===== src/rtl/uart_rx_frame.sv =====
// ----------------------------------------------------------------------------
// uart_rx_frame
// Oversampling UART receiver. A frame is a start bit, DATA_WIDTH data bits
// sent LSB first, an optional parity bit and one stop bit. Each bit is
// resolved by a 2-of-3 majority vote of samples taken around mid-bit.
// A good frame updates P_DATA and pulses data_valid for one cycle. A bad
// frame pulses parity_error and/or stop_error and leaves P_DATA unchanged.
//
// Ports
//   CLK          oversampling clock (Prescale x baud)
//   RST          asynchronous reset, active-low
//   RX_IN        serial line, idle high
//   PAR_EN       1 = frame carries a parity bit (captured at start of frame)
//   PAR_TYP      0 = even, 1 = odd parity (captured at start of frame)
//   Prescale     oversampling ratio: 16 or 32, any other value means 8
//   P_DATA       last good received word
//   data_valid   one-cycle pulse when P_DATA is updated
//   parity_error one-cycle pulse on parity mismatch
//   stop_error   one-cycle pulse on a stop bit sampled as 0
//
// Build option
//   UART_RX_SYNC_EN  when defined, RX_IN goes through a 2-flop synchroniser
//                    (reset value 1) first, which adds 2 CLK of latency.
//                    When undefined, RX_IN must already be synchronous to CLK.
// ----------------------------------------------------------------------------
module uart_rx_frame #(
    parameter int DATA_WIDTH = 8,
    parameter int PRESCALE_W = 6
) (
    input  logic                  CLK,
    input  logic                  RST,
    input  logic                  RX_IN,
    input  logic                  PAR_EN,
    input  logic                  PAR_TYP,
    input  logic [PRESCALE_W-1:0] Prescale,
    output logic [DATA_WIDTH-1:0] P_DATA,
    output logic                  data_valid,
    output logic                  parity_error,
    output logic                  stop_error
);

    localparam int BC_W = (DATA_WIDTH > 1) ? $clog2(DATA_WIDTH) : 1;

    typedef enum logic [2:0] {
        IDLE   = 3'd0,
        START  = 3'd1,
        DATA   = 3'd2,
        PARITY = 3'd3,
        STOP   = 3'd4
    } state_t;

    // 2-of-3 majority vote of the three mid-bit samples
    function automatic logic maj3(input logic a, input logic b, input logic c);
        return (a & b) | (a & c) | (b & c);
    endfunction

    // Parity bit the transmitter appends: XOR for even, XNOR for odd
    function automatic logic par_calc(input logic [DATA_WIDTH-1:0] d, input logic odd);
        return odd ? ~^d : ^d;
    endfunction

    logic                  w_rx;
    logic [5:0]            w_presc_dec;
    logic [5:0]            w_half;
    logic                  w_bit_end;
    logic                  w_samp0;
    logic                  w_samp1;
    logic                  w_resolve;
    logic                  w_maj;

    state_t                r_state;
    logic [5:0]            r_presc;
    logic [5:0]            r_edge_cnt;
    logic [BC_W-1:0]       r_bit_cnt;
    logic [DATA_WIDTH-1:0] r_shift;
    logic                  r_s0;
    logic                  r_s1;
    logic                  r_par_en;
    logic                  r_par_typ;
    logic                  r_par_bad;
    logic                  r_stop_ok;

`ifdef UART_RX_SYNC_EN
    logic [1:0] r_sync;

    // Two-flop synchroniser; idles high so reset never looks like a start bit
    always_ff @(posedge CLK or negedge RST) begin
        if (!RST) begin
            r_sync <= 2'b11;
        end else begin
            r_sync <= {r_sync[0], RX_IN};
        end
    end

    assign w_rx = r_sync[1];
`else
    assign w_rx = RX_IN;
`endif

    // Effective oversampling ratio: only 16 and 32 are honoured, else 8
    always_comb begin
        w_presc_dec = 6'd8;
        if (Prescale == PRESCALE_W'(16)) begin
            w_presc_dec = 6'd16;
        end else if (Prescale == PRESCALE_W'(32)) begin
            w_presc_dec = 6'd32;
        end else begin
            w_presc_dec = 6'd8;
        end
    end

    // Sample points around mid-bit and the bit-end marker for the held ratio
    always_comb begin
        w_half    = r_presc >> 1;
        w_bit_end = (r_edge_cnt == (r_presc - 6'd1));
        w_samp0   = (r_edge_cnt == (w_half - 6'd1));
        w_samp1   = (r_edge_cnt == w_half);
        w_resolve = (r_edge_cnt == (w_half + 6'd1));
        w_maj     = maj3(r_s0, r_s1, w_rx);
    end

    // Receive FSM with counters, sample capture and registered frame result
    always_ff @(posedge CLK or negedge RST) begin
        if (!RST) begin
            r_state      <= IDLE;
            r_presc      <= 6'd8;
            r_edge_cnt   <= 6'd0;
            r_bit_cnt    <= '0;
            r_shift      <= '0;
            r_s0         <= 1'b1;
            r_s1         <= 1'b1;
            r_par_en     <= 1'b0;
            r_par_typ    <= 1'b0;
            r_par_bad    <= 1'b0;
            r_stop_ok    <= 1'b1;
            P_DATA       <= '0;
            data_valid   <= 1'b0;
            parity_error <= 1'b0;
            stop_error   <= 1'b0;
        end else begin
            data_valid   <= 1'b0;
            parity_error <= 1'b0;
            stop_error   <= 1'b0;

            if (r_state != IDLE) begin
                r_edge_cnt <= w_bit_end ? 6'd0 : (r_edge_cnt + 6'd1);
                if (w_samp0) begin
                    r_s0 <= w_rx;
                end
                if (w_samp1) begin
                    r_s1 <= w_rx;
                end
            end

            case (r_state)
                IDLE: begin
                    // Ratio is tracked while idle and frozen once a frame starts
                    r_presc    <= w_presc_dec;
                    r_edge_cnt <= 6'd0;
                    r_bit_cnt  <= '0;
                    if (!w_rx) begin
                        r_state   <= START;
                        r_par_en  <= PAR_EN;
                        r_par_typ <= PAR_TYP;
                        r_par_bad <= 1'b0;
                    end
                end

                START: begin
                    if (w_resolve && w_maj) begin
                        // Start bit did not hold low at mid-bit: treat as glitch
                        r_state    <= IDLE;
                        r_edge_cnt <= 6'd0;
                    end else if (w_bit_end) begin
                        r_state   <= DATA;
                        r_bit_cnt <= '0;
                    end
                end

                DATA: begin
                    if (w_resolve) begin
                        r_shift[r_bit_cnt] <= w_maj;
                    end
                    if (w_bit_end) begin
                        if (r_bit_cnt == BC_W'(DATA_WIDTH - 1)) begin
                            r_bit_cnt <= '0;
                            r_state   <= r_par_en ? PARITY : STOP;
                        end else begin
                            r_bit_cnt <= r_bit_cnt + {{(BC_W-1){1'b0}}, 1'b1};
                        end
                    end
                end

                PARITY: begin
                    if (w_resolve && (w_maj != par_calc(r_shift, r_par_typ))) begin
                        r_par_bad <= 1'b1;
                    end
                    if (w_bit_end) begin
                        r_state <= STOP;
                    end
                end

                STOP: begin
                    if (w_resolve) begin
                        r_stop_ok <= w_maj;
                    end
                    if (w_bit_end) begin
                        if (r_par_bad || !r_stop_ok) begin
                            parity_error <= r_par_bad;
                            stop_error   <= !r_stop_ok;
                        end else begin
                            P_DATA     <= r_shift;
                            data_valid <= 1'b1;
                        end
                        // Line already low here means the next start bit has begun
                        if (!w_rx) begin
                            r_state   <= START;
                            r_par_en  <= PAR_EN;
                            r_par_typ <= PAR_TYP;
                            r_par_bad <= 1'b0;
                        end else begin
                            r_state <= IDLE;
                        end
                    end
                end

                default: begin
                    r_state    <= IDLE;
                    r_edge_cnt <= 6'd0;
                    r_bit_cnt  <= '0;
                end
            endcase
        end
    end

endmodule


===== config.mk =====
export PLATFORM = ihp-sg13g2
export DESIGN_NAME = uart_rx_frame
export DESIGN_NICKNAME = d
export VERILOG_FILES = /design/src/rtl/uart_rx_frame.sv
export SDC_FILE = /design/constraint.sdc
export NUM_CORES = 1
export LEC_CHECK = 0
export ABC_AREA = 1
export ABC_CLOCK_PERIOD_IN_PS = 3400
export BUFFER_PORTS_ARGS = -buffer_cell sg13g2_buf_4
export CORE_MARGIN = 24
export CORE_UTILIZATION = 45
export CTS_CLUSTER_DIAMETER = 150
export DETAILED_ROUTE_END_ITERATION = 8
export GPL_ROUTABILITY_DRIVEN = 0
export GPL_TIMING_DRIVEN = 1
export PLACE_DENSITY = 0.62
export SYNTH_ARGS = -nofsm -noshare
export SYNTH_HDL_FRONTEND = slang
export SYNTH_SLANG_ARGS = --single-unit
export TNS_END_PERCENT = 20

===== constraint.sdc =====
create_clock -name CLK -period 3.4 [get_ports CLK]
set_input_delay 0.34 -clock CLK [delete_from_list [all_inputs] [get_ports CLK]]
set_output_delay 0.34 -clock CLK [all_outputs]
set_load 0.005 [all_outputs]

===== ihp-sg13g2_excerpts/config.mk =====
# Excerpt of ihp-sg13g2/config.mk
# A value set with ?= is a default, which the design's own settings replace.
export DONT_USE_CELLS += \
sg13g2_lgcp_1 \
sg13g2_sighold \
sg13g2_slgcp_1 \
sg13g2_dfrbp_2
export MIN_ROUTING_LAYER    ?= Metal2
export MAX_ROUTING_LAYER    ?= Metal5

===== ihp-sg13g2_excerpts/tech.lef =====
# Excerpt of ihp-sg13g2/lef/sg13g2_tech.lef
LAYER Metal2
  TYPE ROUTING ;
  DIRECTION VERTICAL ;
  PITCH 0.48 ;
  WIDTH 0.20 ;
END Metal2
LAYER Metal3
  TYPE ROUTING ;
  DIRECTION HORIZONTAL ;
  PITCH 0.42 ;
  WIDTH 0.20 ;
END Metal3
LAYER Metal4
  TYPE ROUTING ;
  DIRECTION VERTICAL ;
  PITCH 0.48 ;
  WIDTH 0.20 ;
END Metal4
LAYER Metal5
  TYPE ROUTING ;
  DIRECTION HORIZONTAL ;
  PITCH 0.42 ;
  WIDTH 0.20 ;
END Metal5
# Excerpt of ihp-sg13g2/lef/sg13g2_stdcell.lef
SITE CoreSite
  CLASS CORE ;
  SIZE 0.48 BY 3.78 ;
END CoreSite

===== ihp-sg13g2_excerpts/setRC.tcl =====
# Excerpt of ihp-sg13g2/setRC.tcl
# Resistance in kohm and capacitance in pF, per um of wire. Final timing uses extracted values instead.
set_layer_rc -layer Metal2 -resistance 2.53519E-03 -capacitance 1.69121E-04
set_layer_rc -layer Metal3 -resistance 1.54329E-03 -capacitance 1.82832E-04
set_layer_rc -layer Metal4 -resistance 6.31424E-04 -capacitance 1.66454E-04
set_layer_rc -layer Metal5 -resistance 6.84051E-04 -capacitance 8.57431E-05
set_wire_rc -signal -resistance 2.07259E-03 -capacitance 1.73072E-04
set_wire_rc -clock -resistance 2.48603E-03 -capacitance 1.44812E-04

===== ihp-sg13g2_excerpts/cells.lib =====
/* Parts of the Liberty data used for synthesis and timing (excerpt, values as in the source).
   Cells: for some kinds of gate, the type with the most instances after synthesis (run 1). Some
   cells of the worst setup path after synthesis (run 1) are included. Delay tables are given for
   some arcs of that path, cut to the rows and columns near its slews and loads. Of an arc's
   conditions, only those that set its delay on the path are kept. The other tables are samples, cut
   to their first index points. Other cells, attributes and tables are omitted. */
/* ihp-sg13g2/lib/sg13g2_stdcell_typ_1p20V_25C.lib */
library (sg13g2_stdcell_typ_1p20V_25C) {
  delay_model : table_lookup;
  capacitive_load_unit (1,pf);
  leakage_power_unit : "1pW";
  time_unit : "1ns";
  voltage_unit : "1V";
  nom_temperature : 25;
  nom_voltage : 1.2;
  operating_conditions (sg13g2_stdcell_typ_1p20V_25C) {
    process : 1;
    temperature : 25;
    voltage : 1.2;
  }
  lu_table_template (TIMING_DELAY_7x7ds1) {
    variable_1 : input_net_transition;
    variable_2 : total_output_net_capacitance;
  }
  power_lut_template (passive_POWER_7x1ds1) {
    variable_1 : input_transition_time;
  }
  cell (sg13g2_and2_2) {
    area : 10.8864;
    pin (X) {
      direction : "output";
      function : "(A*B)";
      timing () {
        related_pin : "A";
        timing_sense : positive_unate;
        timing_type : combinational;
        cell_rise (TIMING_DELAY_7x7ds1) {
          index_1 ("0.0186, 0.0966");
          index_2 ("0.001, 0.0468");
          values ( \
            "0.0820807, 0.159907", \
            "0.118442, 0.19711" \
          );
        }
      }
    }
    pin (A) {
      direction : "input";
      capacitance : 0.00253864;
    }
    pin (B) {
      direction : "input";
      capacitance : 0.00255322;
    }
  }
  cell (sg13g2_buf_4) {
    area : 14.5152;
    pin (X) {
      direction : "output";
      function : "A";
      timing () {
        related_pin : "A";
        timing_sense : positive_unate;
        timing_type : combinational;
        cell_fall (TIMING_DELAY_7x7ds1) {
          index_1 ("0.0186, 0.0966, 0.174");
          index_2 ("0.001, 0.0936, 0.156");
          values ( \
            "0.0624446, 0.126646, 0.162059", \
            "0.0998451, 0.165055, 0.200625", \
            "0.124525, 0.191821, 0.227359" \
          );
        }
      }
    }
    pin (A) {
      direction : "input";
      capacitance : 0.00370215;
    }
  }
  cell (sg13g2_dfrbpq_1) {
    area : 48.9888;
    cell_leakage_power : 510.516;
    pin (Q) {
      direction : "output";
      function : "IQ";
    }
    pin (CLK) {
      direction : "input";
      capacitance : 0.00276968;
      internal_power () {
        rise_power (passive_POWER_7x1ds1) {
          index_1 ("0.0186, 0.0966, 0.174");
          values ( \
            "0.0110468, 0.0106605, 0.0106869" \
          );
        }
      }
    }
    pin (D) {
      direction : "input";
      capacitance : 0.00141962;
    }
    pin (RESET_B) {
      direction : "input";
      capacitance : 0.00508666;
    }
    ff (IQ,IQN) {
      clear : "RESET_B'";
      clocked_on : "CLK";
      next_state : "D";
    }
  }
  cell (sg13g2_inv_1) {
    area : 5.4432;
    cell_leakage_power : 63.0032;
    pin (Y) {
      direction : "output";
      function : "!(A)";
    }
    pin (A) {
      direction : "input";
      capacitance : 0.00286745;
    }
  }
  cell (sg13g2_nand2_1) {
    area : 7.2576;
    cell_leakage_power : 81.2456;
    pin (Y) {
      direction : "output";
      function : "!(A*B)";
    }
    pin (A) {
      direction : "input";
      capacitance : 0.00288593;
    }
    pin (B) {
      direction : "input";
      capacitance : 0.00297812;
    }
  }
  cell (sg13g2_o21ai_1) {
    area : 9.072;
    pin (Y) {
      direction : "output";
      function : "!((A1+A2)*B1)";
      timing () {
        related_pin : "A2";
        timing_sense : negative_unate;
        timing_type : combinational;
        cell_rise (TIMING_DELAY_7x7ds1) {
          index_1 ("0.0186, 0.0966, 0.174");
          index_2 ("0.001, 0.0234, 0.039");
          values ( \
            "0.0584838, 0.216364, 0.323736", \
            "0.0878974, 0.251992, 0.359716", \
            "0.108542, 0.286795, 0.394957" \
          );
        }
      }
    }
    pin (A1) {
      direction : "input";
      capacitance : 0.00337155;
    }
    pin (A2) {
      direction : "input";
      capacitance : 0.0033406;
    }
    pin (B1) {
      direction : "input";
      capacitance : 0.00320963;
    }
  }
  cell (sg13g2_xnor2_1) {
    area : 14.5152;
    pin (Y) {
      direction : "output";
      function : "!(A^B)";
      timing () {
        related_pin : "A";
        timing_sense : positive_unate;
        timing_type : combinational;
        when : "B";
        cell_fall (TIMING_DELAY_7x7ds1) {
          index_1 ("0.0186, 0.0966");
          index_2 ("0.001, 0.0234, 0.039");
          values ( \
            "0.071193, 0.16795, 0.232227", \
            "0.106734, 0.203694, 0.26812" \
          );
        }
      }
    }
    pin (A) {
      direction : "input";
      capacitance : 0.00562179;
    }
    pin (B) {
      direction : "input";
      capacitance : 0.00508831;
    }
  }
}

Word level (Yosys, flattened, before mapping)
Cells that the tools add are included.
- equal/unequal tests: 21
- reduce and logical (&&, ||, !) cells: 22
- add/sub/neg operators: 5
- mux-type cells: 44
- order comparisons: 2
- bitwise logic cells: 7
- operators by type and width (kind ; count):
    two-way mux 3 bit ; 12
    two-way mux 6 bit ; 5
    two-way mux 1 bit ; 19
    equality test 6 bit ; 3
    inequality test 2 bit, second input constant ; 8
    case mux 3 bit (5 select lines) ; 1
    case mux 6 bit (2 select lines) ; 1
    AND reduction 2 bit ; 5
    case mux 3 bit (3 select lines) ; 1
    bitwise mux 8 bit ; 1
    XNOR reduction 8 bit ; 1
    parity 8 bit ; 1
    adder 5 x 1 -> 6 bit, second input constant ; 1
    adder 6 x 1 -> 6 bit, second input constant ; 1
    equality test 3 x 2 -> 1 bit, second input constant ; 2
    equality test 3 bit, second input constant ; 2
    equality test 6 x 5 -> 1 bit ; 1
    equality test 6 x 5 -> 1 bit, second input constant ; 1
    equality test 6 bit, second input constant ; 1
    AND reduction 3 bit ; 2
    AND reduction 6 bit ; 1
    nonzero test 3 bit ; 2
    subtractor 5 x 1 -> 6 bit, second input constant ; 1
    subtractor 6 x 1 -> 6 bit, second input constant ; 1
    other kinds (20) ; 27
- word-level logic and storage cells: 116
- bits in registers: 43
- output and inout bits: 11

Longest topological paths before layout
Gate-level depths: netlist (run 1).
- depth after elaboration: 7
- mapped depth: 13
- depth with buffers taken out: 13

Least setup slack after synthesis (run 1)
No wires, ideal clock.
- kind: reg-to-reg
- start point: register r_presc[3]
- end point: register P_DATA[1]
- data arrival time: 974 ps
- clock period less this slack: 1101 ps
- cell stages (with the launch flop): 9
- path slack: 2299 ps
- cell sequence: dfrbpq_1 -> xnor2_1 -> xnor2_1 -> nor3_1 -> and2_2 -> nand4_1 -> buf_4 -> buf_8 -> o21ai_1
- word-level cells in the longest chain between the ends: 3
- ends and longest elaborated chain (what ; line ; source):
    start, declared ; 72 ; logic [5:0] r_presc;
    start signal, assigned ; 158 ; r_presc <= w_presc_dec;
    subtractor 6 x 1 -> 6 bit ; 115 ; w_bit_end = (r_edge_cnt == (r_presc - 6'd1));
    equality test 6 bit ; 115 ;
    AND reduction 3 bit (no source line) ; -- ;
    end signal, assigned ; 212 ; P_DATA <= r_shift;
    end, declared ; 36 ; output logic [DATA_WIDTH-1:0] P_DATA,
No other way between the ends.
A chain may end at the register's enable or synchronous reset.

Worst setup path after layout (run 1)
Ends and elaborated chain as after synthesis.

Cells and area after synthesis (run 1), for the excerpt's cell types
- cells by type (cell ; count ; area (um^2)):
    nand2_1 ; 62 ; 450.0
    dfrbpq_1 ; 40 ; 1959.6
    inv_1 ; 39 ; 212.3
    o21ai_1 ; 30 ; 272.2
    xnor2_1 ; 17 ; 246.8
    buf_4 ; 1 ; 14.5
    and2_2 ; 1 ; 10.9
    other types (20) ; 78 ; 745.7
    total ; 268 ; 3911.8

Worst setup path after synthesis (run 1), arc by arc
No wires, ideal clock.
- kind: reg-to-reg
- launch clock arrival: 0.0000 ns
- arc by arc (cell ; pins ; edges ; slew at the input (ns) ; fanout ; load capacitance (pF) ; cell delay (ns)):
    dfrbpq_1 ; CLK -> Q ; rise -> fall ; 0.0000 ; 6 ; 0.0253 ; 0.2042
    xnor2_1 ; A -> Y ; fall -> fall ; 0.0842 ; 1 ; 0.0051 ; 0.1187
    xnor2_1 ; B -> Y ; fall -> fall ; 0.0582 ; 1 ; 0.0028 ; 0.0957
    nor3_1 ; C -> Y ; fall -> rise ; 0.0425 ; 1 ; 0.0025 ; 0.0766
    and2_2 ; A -> X ; rise -> rise ; 0.0754 ; 5 ; 0.0136 ; 0.1301
    nand4_1 ; A -> Y ; rise -> fall ; 0.0474 ; 1 ; 0.0036 ; 0.0874
    buf_4 ; A -> X ; fall -> fall ; 0.0851 ; 8 ; 0.0283 ; 0.1136
    buf_8 ; A -> X ; fall -> fall ; 0.0382 ; 10 ; 0.0309 ; 0.0829
    o21ai_1 ; A2 -> Y ; fall -> rise ; 0.0277 ; 1 ; 0.0014 ; 0.0648
- data arrival time: 0.9740 ns
- required time: 3.2734 ns
- path slack: 2.2994 ns

==> impl_metrics.yaml, run 1 <==
worst_setup_path:
  cp-end-kind: "register"
  cp.required_ns: 3.49
  arrival_ns: 1.55
  critPathKind: "register to register"
  cp_max_fo: 8
  start_kind: "register"
place:
  dp_hpwl_um: 4950
  dpl-instance-area_um2: 4230
  port_buffers: 21
synthesis:
  synthesis.area_um2: 3910
  synth_warnings: 1
  syn_inst: 268
  ys_seq_area_share_pct: 50.1
  synth.net_count: 279
  ys_types: 27
  synth_seq_cells: 40
  syn_avg_cell_area_um2: 14.6
timing:
  maxSlewHeadroom_pct: 90.6
  final-max-slew-violation-count: 0
  period_share_pct: 42.9
  skew_ns: 0.00369
  fmax_ghz: 0.686
  finalHoldViolCount: 0
  finalSetupViolations: 0
  final.setup.tns_ns: 0
  drv_fanout: 0
  min_period_ns: 1.46
  worstMarginPinSlew_ns: 0.235
  rsz0062_at_grt: "false"
floorplanning:
  dieArea_um2: 19900
  die_h_um: 141
  start_util_pct: 46.3
  io_pins: 22
  core_um2: 8450
  rows: 24
  n_tap_cell: 0
  die_width_um: 141
power_and_ir_drop:
  power.leakage_nw: 267
  powerDensity_nw_per_um2: 297
  vdd_drop_max_mv: 4.34
  total_power_mw: 1.29
routing:
  drtIter0Drc: 51
  via_per_inst: 5.49
  drcViolationCount: 0
  post_drt_wl_per_cell_um: 20.2
  ant_nets: 0
  wl_um: 6130
  vias: 1664
  dr.pass1.iters: 4
final_layout:
  fill_cells: 529
  syn2layout_area_growth_pct: 11.5
  design_area_um2: 4360
  fin_nets: 316
  drive_gt1_share_pct: 14.9
  antenna_cells: 0
clock_tree:
  ctsHoldBuffers: 0
  clk_latency_ns: 0.22
  cts_setup_buffers: 0
  clock_sinks: 40
  clock-root-buffer: "buf_4"
  cts_tree: "built"
  clkTransAtPathRegs_ns: 0.04
  cts_buffers: 9
  cts_resized: 0
  clockBufferDepth: 2
  htree_levels: 3
outcome:
  status: "finished, final reports clean"
global_route:
  first_global_vias: 1762
  antenna_found_initial: 0
  grt_pass1_wl_um: 10100
  grt-ovfl-total: 0
  grt_max_degree: 9
  grt_usage_pct: 4.56
worst_hold_path:
  hp-class: "input port to register"
flow_run:
  max_cap_viol_count: 0
[critical path, cell delays in order, from the launching register on]
cell and delay (ns):
dfrbpq_1 0.26, xnor2_1 0.11, xnor2_1 0.11, nor3_1 0.11, and2_2 0.16, nand4_1 0.15, buf_1 0.17, buf_1 0.16
o21ai_1 0.10
[final timing paths]
check                            from           end  slack, ns  depth (start not counted)
max in group asynchronous         RST    r_shift[6]       2.55                          3
max reg2reg                r_presc[3]     P_DATA[1]       1.94                          8
min in group asynchronous         RST  r_bit_cnt[1]       0.33                          1
min                            PAR_EN      r_par_en       0.29                          3
min reg2reg                 r_par_bad     r_par_bad       0.29                          2
max                        r_presc[3]     P_DATA[1]       1.94                          8
[per-layer routing]
| metal | vias to the layer above | track usage (%) | share of wire [%] | routed length (um) |
|---|---|---|---|---|
| Metal5 | - | 0 | 0 | 0 |
| Metal4 | 0 | 0 | 1.2 | 74 |
| Metal3 | 14 | 7.98 | 49 | 3000 |
| Metal2 | 694 | 10.5 | 50 | 3050 |
| Metal1 | 956 | - | - | - |
[flip-flops by register name, indices dropped and copies added (netlist names)]
| signal | flops |
|---|---|
| r_par_en | 1 |
| r_s1 | 1 |
| data_valid | 1 |
| r_par_typ | 1 |
| r_edge_cnt | 6 |
| r_s0 | 1 |
| r_presc | 3 |
| r_stop_ok | 1 |
| r_shift | 8 |
| stop_error | 1 |
| r_bit_cnt | 3 |
| r_state | 3 |
| parity_error | 1 |
| r_par_bad | 1 |
| P_DATA | 8 |
[cells in the final DEF, fill, tap and decap left out, drive strengths merged]
cell type	count
a21o	1
nand2b	2
buf	37
or2	2
nand4	2
nand3	17
and3	1
xnor2	17
xor2	3
dfrbpq	40
nor4	1
nand2	69
nor2	24
a21oi	3
o21ai	30
nor2b	1
nand3b	1
nor3	10
and2	2
inv	40
[logic make-up (layout without fill, tap and decap cells)]
logic type	count (synthesis)	count (layout)	synth area share, %
compound gates	34	34	7.98
flops	40	40	50.1
buf+inv	42	77	6.59
simple gates	132	132	27.9
xor+xnor	20	20	7.42
[cells in the mapped netlist]
cell type | instances | area, um2
xnor2_1 | 17 | 247
inv_1 | 39 | 212
and3_1 | 1 | 12.7
nand2b_1 | 2 | 18.1
and2_2 | 1 | 10.9
nand3b_1 | 1 | 12.7
nor4_1 | 1 | 10.9
a21oi_1 | 3 | 27.2
xor2_1 | 3 | 43.5
nand4_1 | 2 | 21.8
or2_2 | 1 | 10.9
nor2b_1 | 1 | 9.07
buf_8 | 1 | 23.6
inv_2 | 1 | 7.26
nand2_2 | 7 | 76.2
o21ai_1 | 30 | 272
or2_1 | 1 | 9.07
nor2_2 | 4 | 43.5
nand2_1 | 62 | 450
a21o_1 | 1 | 12.7
nor3_2 | 1 | 16.3
dfrbpq_1 | 40 | 1960
nor2_1 | 20 | 145
buf_4 | 1 | 14.5
nor3_1 | 9 | 81.6
and2_1 | 1 | 9.07
nand3_1 | 17 | 154
[metrics by stage]
stage,utilization [%],std cells,hold slack (ns),worst slack [ns]
global placement,50.1,294,0.277,2.04
detailed placement,50.1,294,0.279,1.95
CTS,51.6,303,0.278,1.93
floorplan,-,268,0.264,2.30
finish,51.6,303,0.288,1.94
global route,51.6,303,0.266,1.79
[area by class of cell]
cell class                      instances  area [um2]  share of cell area, %
Clock buffer                            9         131                   3.00
Timing Repair Buffer                   28         356                   8.16
Multi-Input combinational cell        186        1690                   38.9
Inverter                               40         220                   5.04
Sequential cell                        40        1960                   44.9
[report_power, final]
group          switching (mW)  internal, mW
logic                   0.208         0.112
registers              0.0424         0.736
clock network          0.0982        0.0969
Note: power is estimated with default switching activity, not from simulation.
==> run 2: changes to the inputs <==
ABC_AREA = 0   (was 1)
ABC_CLOCK_PERIOD_IN_PS = 1400   (was 3400)
clock period = 1.4 ns   (was 3.4 ns; I/O delays follow)
==> impl_metrics.yaml, run 2 <==
routing:
  post_drt_wl_per_cell_um: 24.6
  wl_metal2_um: 3500
  ant_nets: 0
  vias: 1626
  dr.pass1.iters: 4
  via_per_inst: 6.25
  route.metal3.wl_um: 2810
  wl_metal4_um: 84
  wl_um: 6400
  dr.max_layer_used: "Metal4"
  drtIter0Drc: 105
  drcViolationCount: 0
final_layout:
  antenna_cells: 0
  final_cell_count_no_fill: 260
  drive_gt1_share_pct: 15.0
  fill_cells: 489
  final_cell_mix: "dfrbpq_1 (39), buf_4 (30), mux2_1 (23)"
  syn2layout_area_growth_pct: 12.8
  reg.largest.list: "P_DATA: 8 flops, r_shift: 8 flops, r_edge_cnt: 6 flops"
  layout_commonest_cell: "dfrbpq_1"
  design_area_um2: 4430
  fin_nets: 273
place:
  dp_cells: 251
  dp_hpwl_um: 4970
  port_buffers: 21
  place_ws_ns: 0.0510
  dpl-instance-area_um2: 4290
timing:
  rsz0062_at_grt: "false"
  layout_setup_ws_ns: 0.0855
  drv_fanout: 0
  min_period_ns: 1.31
  period_share_pct: 93.9
  finalHoldViolCount: 0
  holdWs_ns: 0.102
  skew_ns: 0.00557
  fmax_ghz: 0.761
  worstMarginPinSlew_ns: 0.231
  maxSlewHeadroom_pct: 90.8
  final.setup.tns_ns: 0
  finalSetupViolations: 0
  final-max-slew-violation-count: 0
synthesis:
  synth_comb_area_leader: "simple AND/OR/NAND/NOR gates"
  syn_avg_cell_area_um2: 18.1
  synth_top_area_share_pct: 49.9
  ys_types: 29
  synthesis.area_um2: 3930
  synthXorXnorAreaFrac_pct: 7.02
  yosys.area_share.simple_pct: 21.1
  synth-compound-area-share_pct: 7.76
  syn_inst: 217
  yosys-top-cells-area: "dfrbpq_1 (50%), mux2_1 (11%), nand2_1 (4.1%)"
  synth_warnings: 1
  yosysMostFrequentCell: "dfrbpq_1"
  synth.net_count: 228
  synthTopCellsByCount: "dfrbpq_1 (40), mux2_1 (23), nand2_1 (22), nand3_1 (16), nor2_1 (13)"
  synth-main-ff-cell: "dfrbpq_1"
  synth_seq_cells: 40
  yosysTopAreaCell: "dfrbpq_1"
  ys_seq_area_share_pct: 49.9
  synthMuxAreaShare_pct: 10.6
clock_tree:
  clk_latency_ns: 0.23
  clkTransAtPathRegs_ns: 0.04
  clockBufferDepth: 2
  clock_sinks: 40
  cts_tree: "built"
  cts_buffers: 9
  ctsHoldBuffers: 0
  htree_levels: 3
  cts_setup_buffers: 0
  clock-root-buffer: "buf_4"
worst_setup_path:
  cp.required_ns: 1.51
  critPathKind: "register to register"
  cp-end-kind: "register"
  worstPathCellList: "xor2_1, mux2_1, o21ai_1, and2_2, and2_2, buf_8, mux2_1"
  worst_path_max_delay_cell: "dfrbpq_1"
  cp_max_fo: 7
  start_kind: "register"
  arrival_ns: 1.42
  max_stage_delay_ns: 0.23
floorplanning:
  die_width_um: 141
  io_pins: 22
  dieArea_um2: 20000
  rows: 24
  start_util_pct: 46.5
  die_h_um: 141
  n_tap_cell: 0
  core_um2: 8450
power_and_ir_drop:
  powerDensity_nw_per_um2: 700
  power.leakage_nw: 274
  vdd_drop_max_mv: 10.1
outcome:
  status: "finished, final reports clean"
global_route:
  antenna_found_initial: 0
  grt_max_degree: 9
  first_global_vias: 1752
  grt_usage_pct: 4.74
  grt-ovfl-total: 0
  grt_pass1_wl_um: 10500
flow_run:
  max_cap_viol_count: 0
worst_hold_path:
  hp-class: "input port to register"
## run 2: cell count changes in the layout (fill, tap and decap cells not counted), moves of 7 or more
cell	before	now
buf_1	7	19
inv_1	39	3
mux2_1	0	23
nand2_1	62	22
nand2_2	7	0
nand2b_1	2	11
nor2_1	20	13
o21ai_1	30	12
xnor2_1	17	10
## run 2: timing repair
item,CTS,global route
endpoints found under the hold margin,0,0
resized for setup,0,3
endpoints found under the setup margin,0,9
## run 2: area by class of cell
| type | count | area, um2 | area share (%) |
|---|---|---|---|
| repair buffers | 44 | 494 | 11.1 |
| flip-flops and latches | 40 | 1960 | 44.3 |
| clock buffers | 9 | 131 | 2.95 |
| multi-input cells | 164 | 1830 | 41.2 |
| inverters | 3 | 16.3 | 0.369 |
## run 2: metal layers
metal / vias to the layer above / track usage, %
Metal5: - / 0
Metal2: 735 / 12.2
Metal3: 16 / 7.36
Metal4: 0 / 0
Metal1: 875 / -
## run 2: power breakdown
part           internal (mW)  total, mW  switching, mW
Combinational          0.357      0.782          0.426
Clock                  0.235      0.485          0.250
Sequential              1.73       1.83          0.101
Total                   2.32       3.10          0.776
## run 2: worst max-delay path, delay by kind of cell, from the launching register on
family	cells	cell delay (ns)
compound gates	1	0.11
simple gates	2	0.27
xor+xnor	1	0.16
mux	2	0.33
buf+inv	1	0.09
flops	1	0.23
## run 2: final timing paths
check | from | endpoint | slack (ns) | cells past startpoint
max | r_presc[5] | P_DATA[7] | 0.09 | 7
min | PAR_EN | r_par_en | 0.10 | 2
max reg2reg | r_presc[5] | P_DATA[7] | 0.09 | 7
min reg2reg | r_s1 | r_s1 | 0.30 | 2
max in group asynchronous | RST | r_s0 | 0.88 | 3
min in group asynchronous | RST | P_DATA[6] | 0.12 | 1
## run 2: stage by stage
step | power [mW] | utilization, %
after floorplan | 2.41 | -
after global placement | 2.62 | 50.8
after detailed placement | 2.63 | 50.8
after CTS | 3.11 | 52.4
after global routing | 3.27 | 52.4
final | 3.10 | 52.4
## run 2: cell families (layout without fill, tap and decap cells)
group                  Yosys count  count (layout)
AO/OA/AOI/OAI                   30              30
flip-flops                      40              40
XOR/XNOR                        19              19
multiplexers                    23              23
buffers and inverters           13              56
AND/OR/NAND/NOR                 92              92
==> run 3: changes to the inputs <==
BUFFER_PORTS_ARGS = -buffer_cell sg13g2_buf_1   (was -buffer_cell sg13g2_buf_4)
CAP_MARGIN = 40   (was default)
==> impl_metrics.yaml, run 3 (synthesis gave the netlist of run 2 again) <==
outcome:
  status: "finished, final reports clean"
worst_setup_path:
  worstPathCellList: "xor2_1, mux2_1, o21ai_1, and2_2, and2_2, buf_4, mux2_1"
  critPathKind: "register to register"
  start_kind: "register"
  r2r_cells: 7
  r2r_slack_ns: 0.1
  cp-end-kind: "register"
  cp_max_fo: 8
  path_buf_inv: 1
  cp.required_ns: 1.50
  crit_family: "multiplexers"
  worst_path_max_delay_cell: "dfrbpq_1"
  max_stage_delay_ns: 0.20
  path_depth: 7
  arrival_ns: 1.41
timing:
  final.setup.tns_ns: 0
  final-max-slew-violation-count: 0
  holdWs_ns: 0.101
  skew_ns: 0.00540
  rsz0062_at_grt: "false"
  finalSetupViolations: 0
  fmax_ghz: 0.767
  min_period_ns: 1.30
  period_share_pct: 93.1
  worstMarginPinSlew_ns: 0.232
  drv_fanout: 0
  maxSlewHeadroom_pct: 90.7
  finalHoldViolCount: 0
clock_tree:
  clockBufferDepth: 2
  cts_tree: "built"
  htree_levels: 3
  clkTransAtPathRegs_ns: 0.04
  clock_sinks: 40
  ctsHoldBuffers: 0
  cts_buffers: 9
  clock-root-buffer: "buf_4"
  clk_latency_ns: 0.22
global_route:
  busiest_layer: "Metal2"
  first_global_vias: 1607
  grt_util_metal4_pct: 0.0937
  grt_use_metal3_pct: 6.95
  grtUsagemetal2_pct: 11.8
  grt_pass1_wl_um: 10000
  grt-ovfl-total: 0
  grt_usage_pct: 4.57
  grt_max_degree: 9
  antenna_found_initial: 0
routing:
  wl_um: 6500
  drtIter0Drc: 65
  drcViolationCount: 0
  dr.pass1.iters: 4
  wl_metal2_um: 3550
  ant_nets: 0
  vias: 1618
  route.metal3.wl_um: 2680
  wl_metal4_um: 273
  post_drt_wl_per_cell_um: 24.7
  via_per_inst: 6.15
final_layout:
  fin_nets: 276
  drive_gt1_share_pct: 6.84
  syn2layout_area_growth_pct: 9.33
  reg.largest.list: "P_DATA: 8 flops, r_shift: 8 flops, r_edge_cnt: 6 flops"
  antenna_cells: 0
  fin_util_pct: 50.8
  layout_commonest_cell: "buf_1"
  final_cell_mix: "buf_1 (43), dfrbpq_1 (40), mux2_1 (23)"
floorplanning:
  die_width_um: 141
  start_util_pct: 46.5
  io_pins: 22
  dieArea_um2: 20000
  die_h_um: 141
  rows: 24
  core_um2: 8450
  n_tap_cell: 0
worst_hold_path:
  holdPathStages: 2
  hp-class: "input port to register"
power_and_ir_drop:
  vdd_drop_max_mv: 5.33
  power.leakage_nw: 281
  powerDensity_nw_per_um2: 721
flow_run:
  max_cap_viol_count: 0
place:
  port_buffers: 21
  dp_hpwl_um: 5080
[run 3: changes by cell type in the layout (fill, tap and decap cells not counted), sizes merged]
cell	delta
buf	+3
[run 3: per-stage QoR]
step           setup slack (ns)  cells  cell area [um2]  power [mW]
4_1_cts                  0.0605    261             4270        3.10
5_1_grt                  0.0184    263             4290        3.26
3_3_place_gp              0.101    252             4140        2.61
3_5_place_dp             0.0799    252             4140        2.62
2_1_floorplan            0.0369    217             3930        2.41
6_report                 0.0963    263             4290        3.10
[run 3: path summary, 6_finish.rpt]
| kind | start | end |
|---|---|---|
| worst max-delay path | r_edge_cnt[5] | P_DATA[5] |
| worst min-delay path | PAR_EN | r_par_en |
| worst max register to register | r_edge_cnt[5] | P_DATA[5] |
| worst min register to register | r_stop_ok | stop_error |
| max in group asynchronous | RST | r_shift[3] |
| min in group asynchronous | RST | r_bit_cnt[2] |
[run 3: repair_timing]
item | in CTS | in global routing
endpoints found under the hold margin | 0 | 0
setup endpoints to repair | 0 | 7
resized for setup | 0 | 3
setup buffers | 0 | 2
[run 3: where the power goes]
part	switching [mW]	internal, mW
Clock	0.242	0.235
Combinational	0.419	0.347
Sequential	0.124	1.73
[run 3: worst register-to-register path, stage delays in order (launching register included)]
cell	delay [ns]
dfrbpq_1	0.20
xor2_1	0.14
mux2_1	0.18
o21ai_1	0.11
and2_2	0.15
and2_2	0.11
buf_4	0.12
mux2_1	0.17
[run 3: final cells by class]
cell class | instances | area (um2)
clock buffer | 9 | 131
timing repair buffer | 47 | 354
fill | 473 | 4150
multi-input combinational | 164 | 1830
sequential | 40 | 1960
inverter | 3 | 16.3
[run 3: metal layers]
metal	vias up	share of wire, %
Metal1	880	-
Metal2	701	55
Metal4	2	4.2
Metal5	-	0
Metal3	35	41
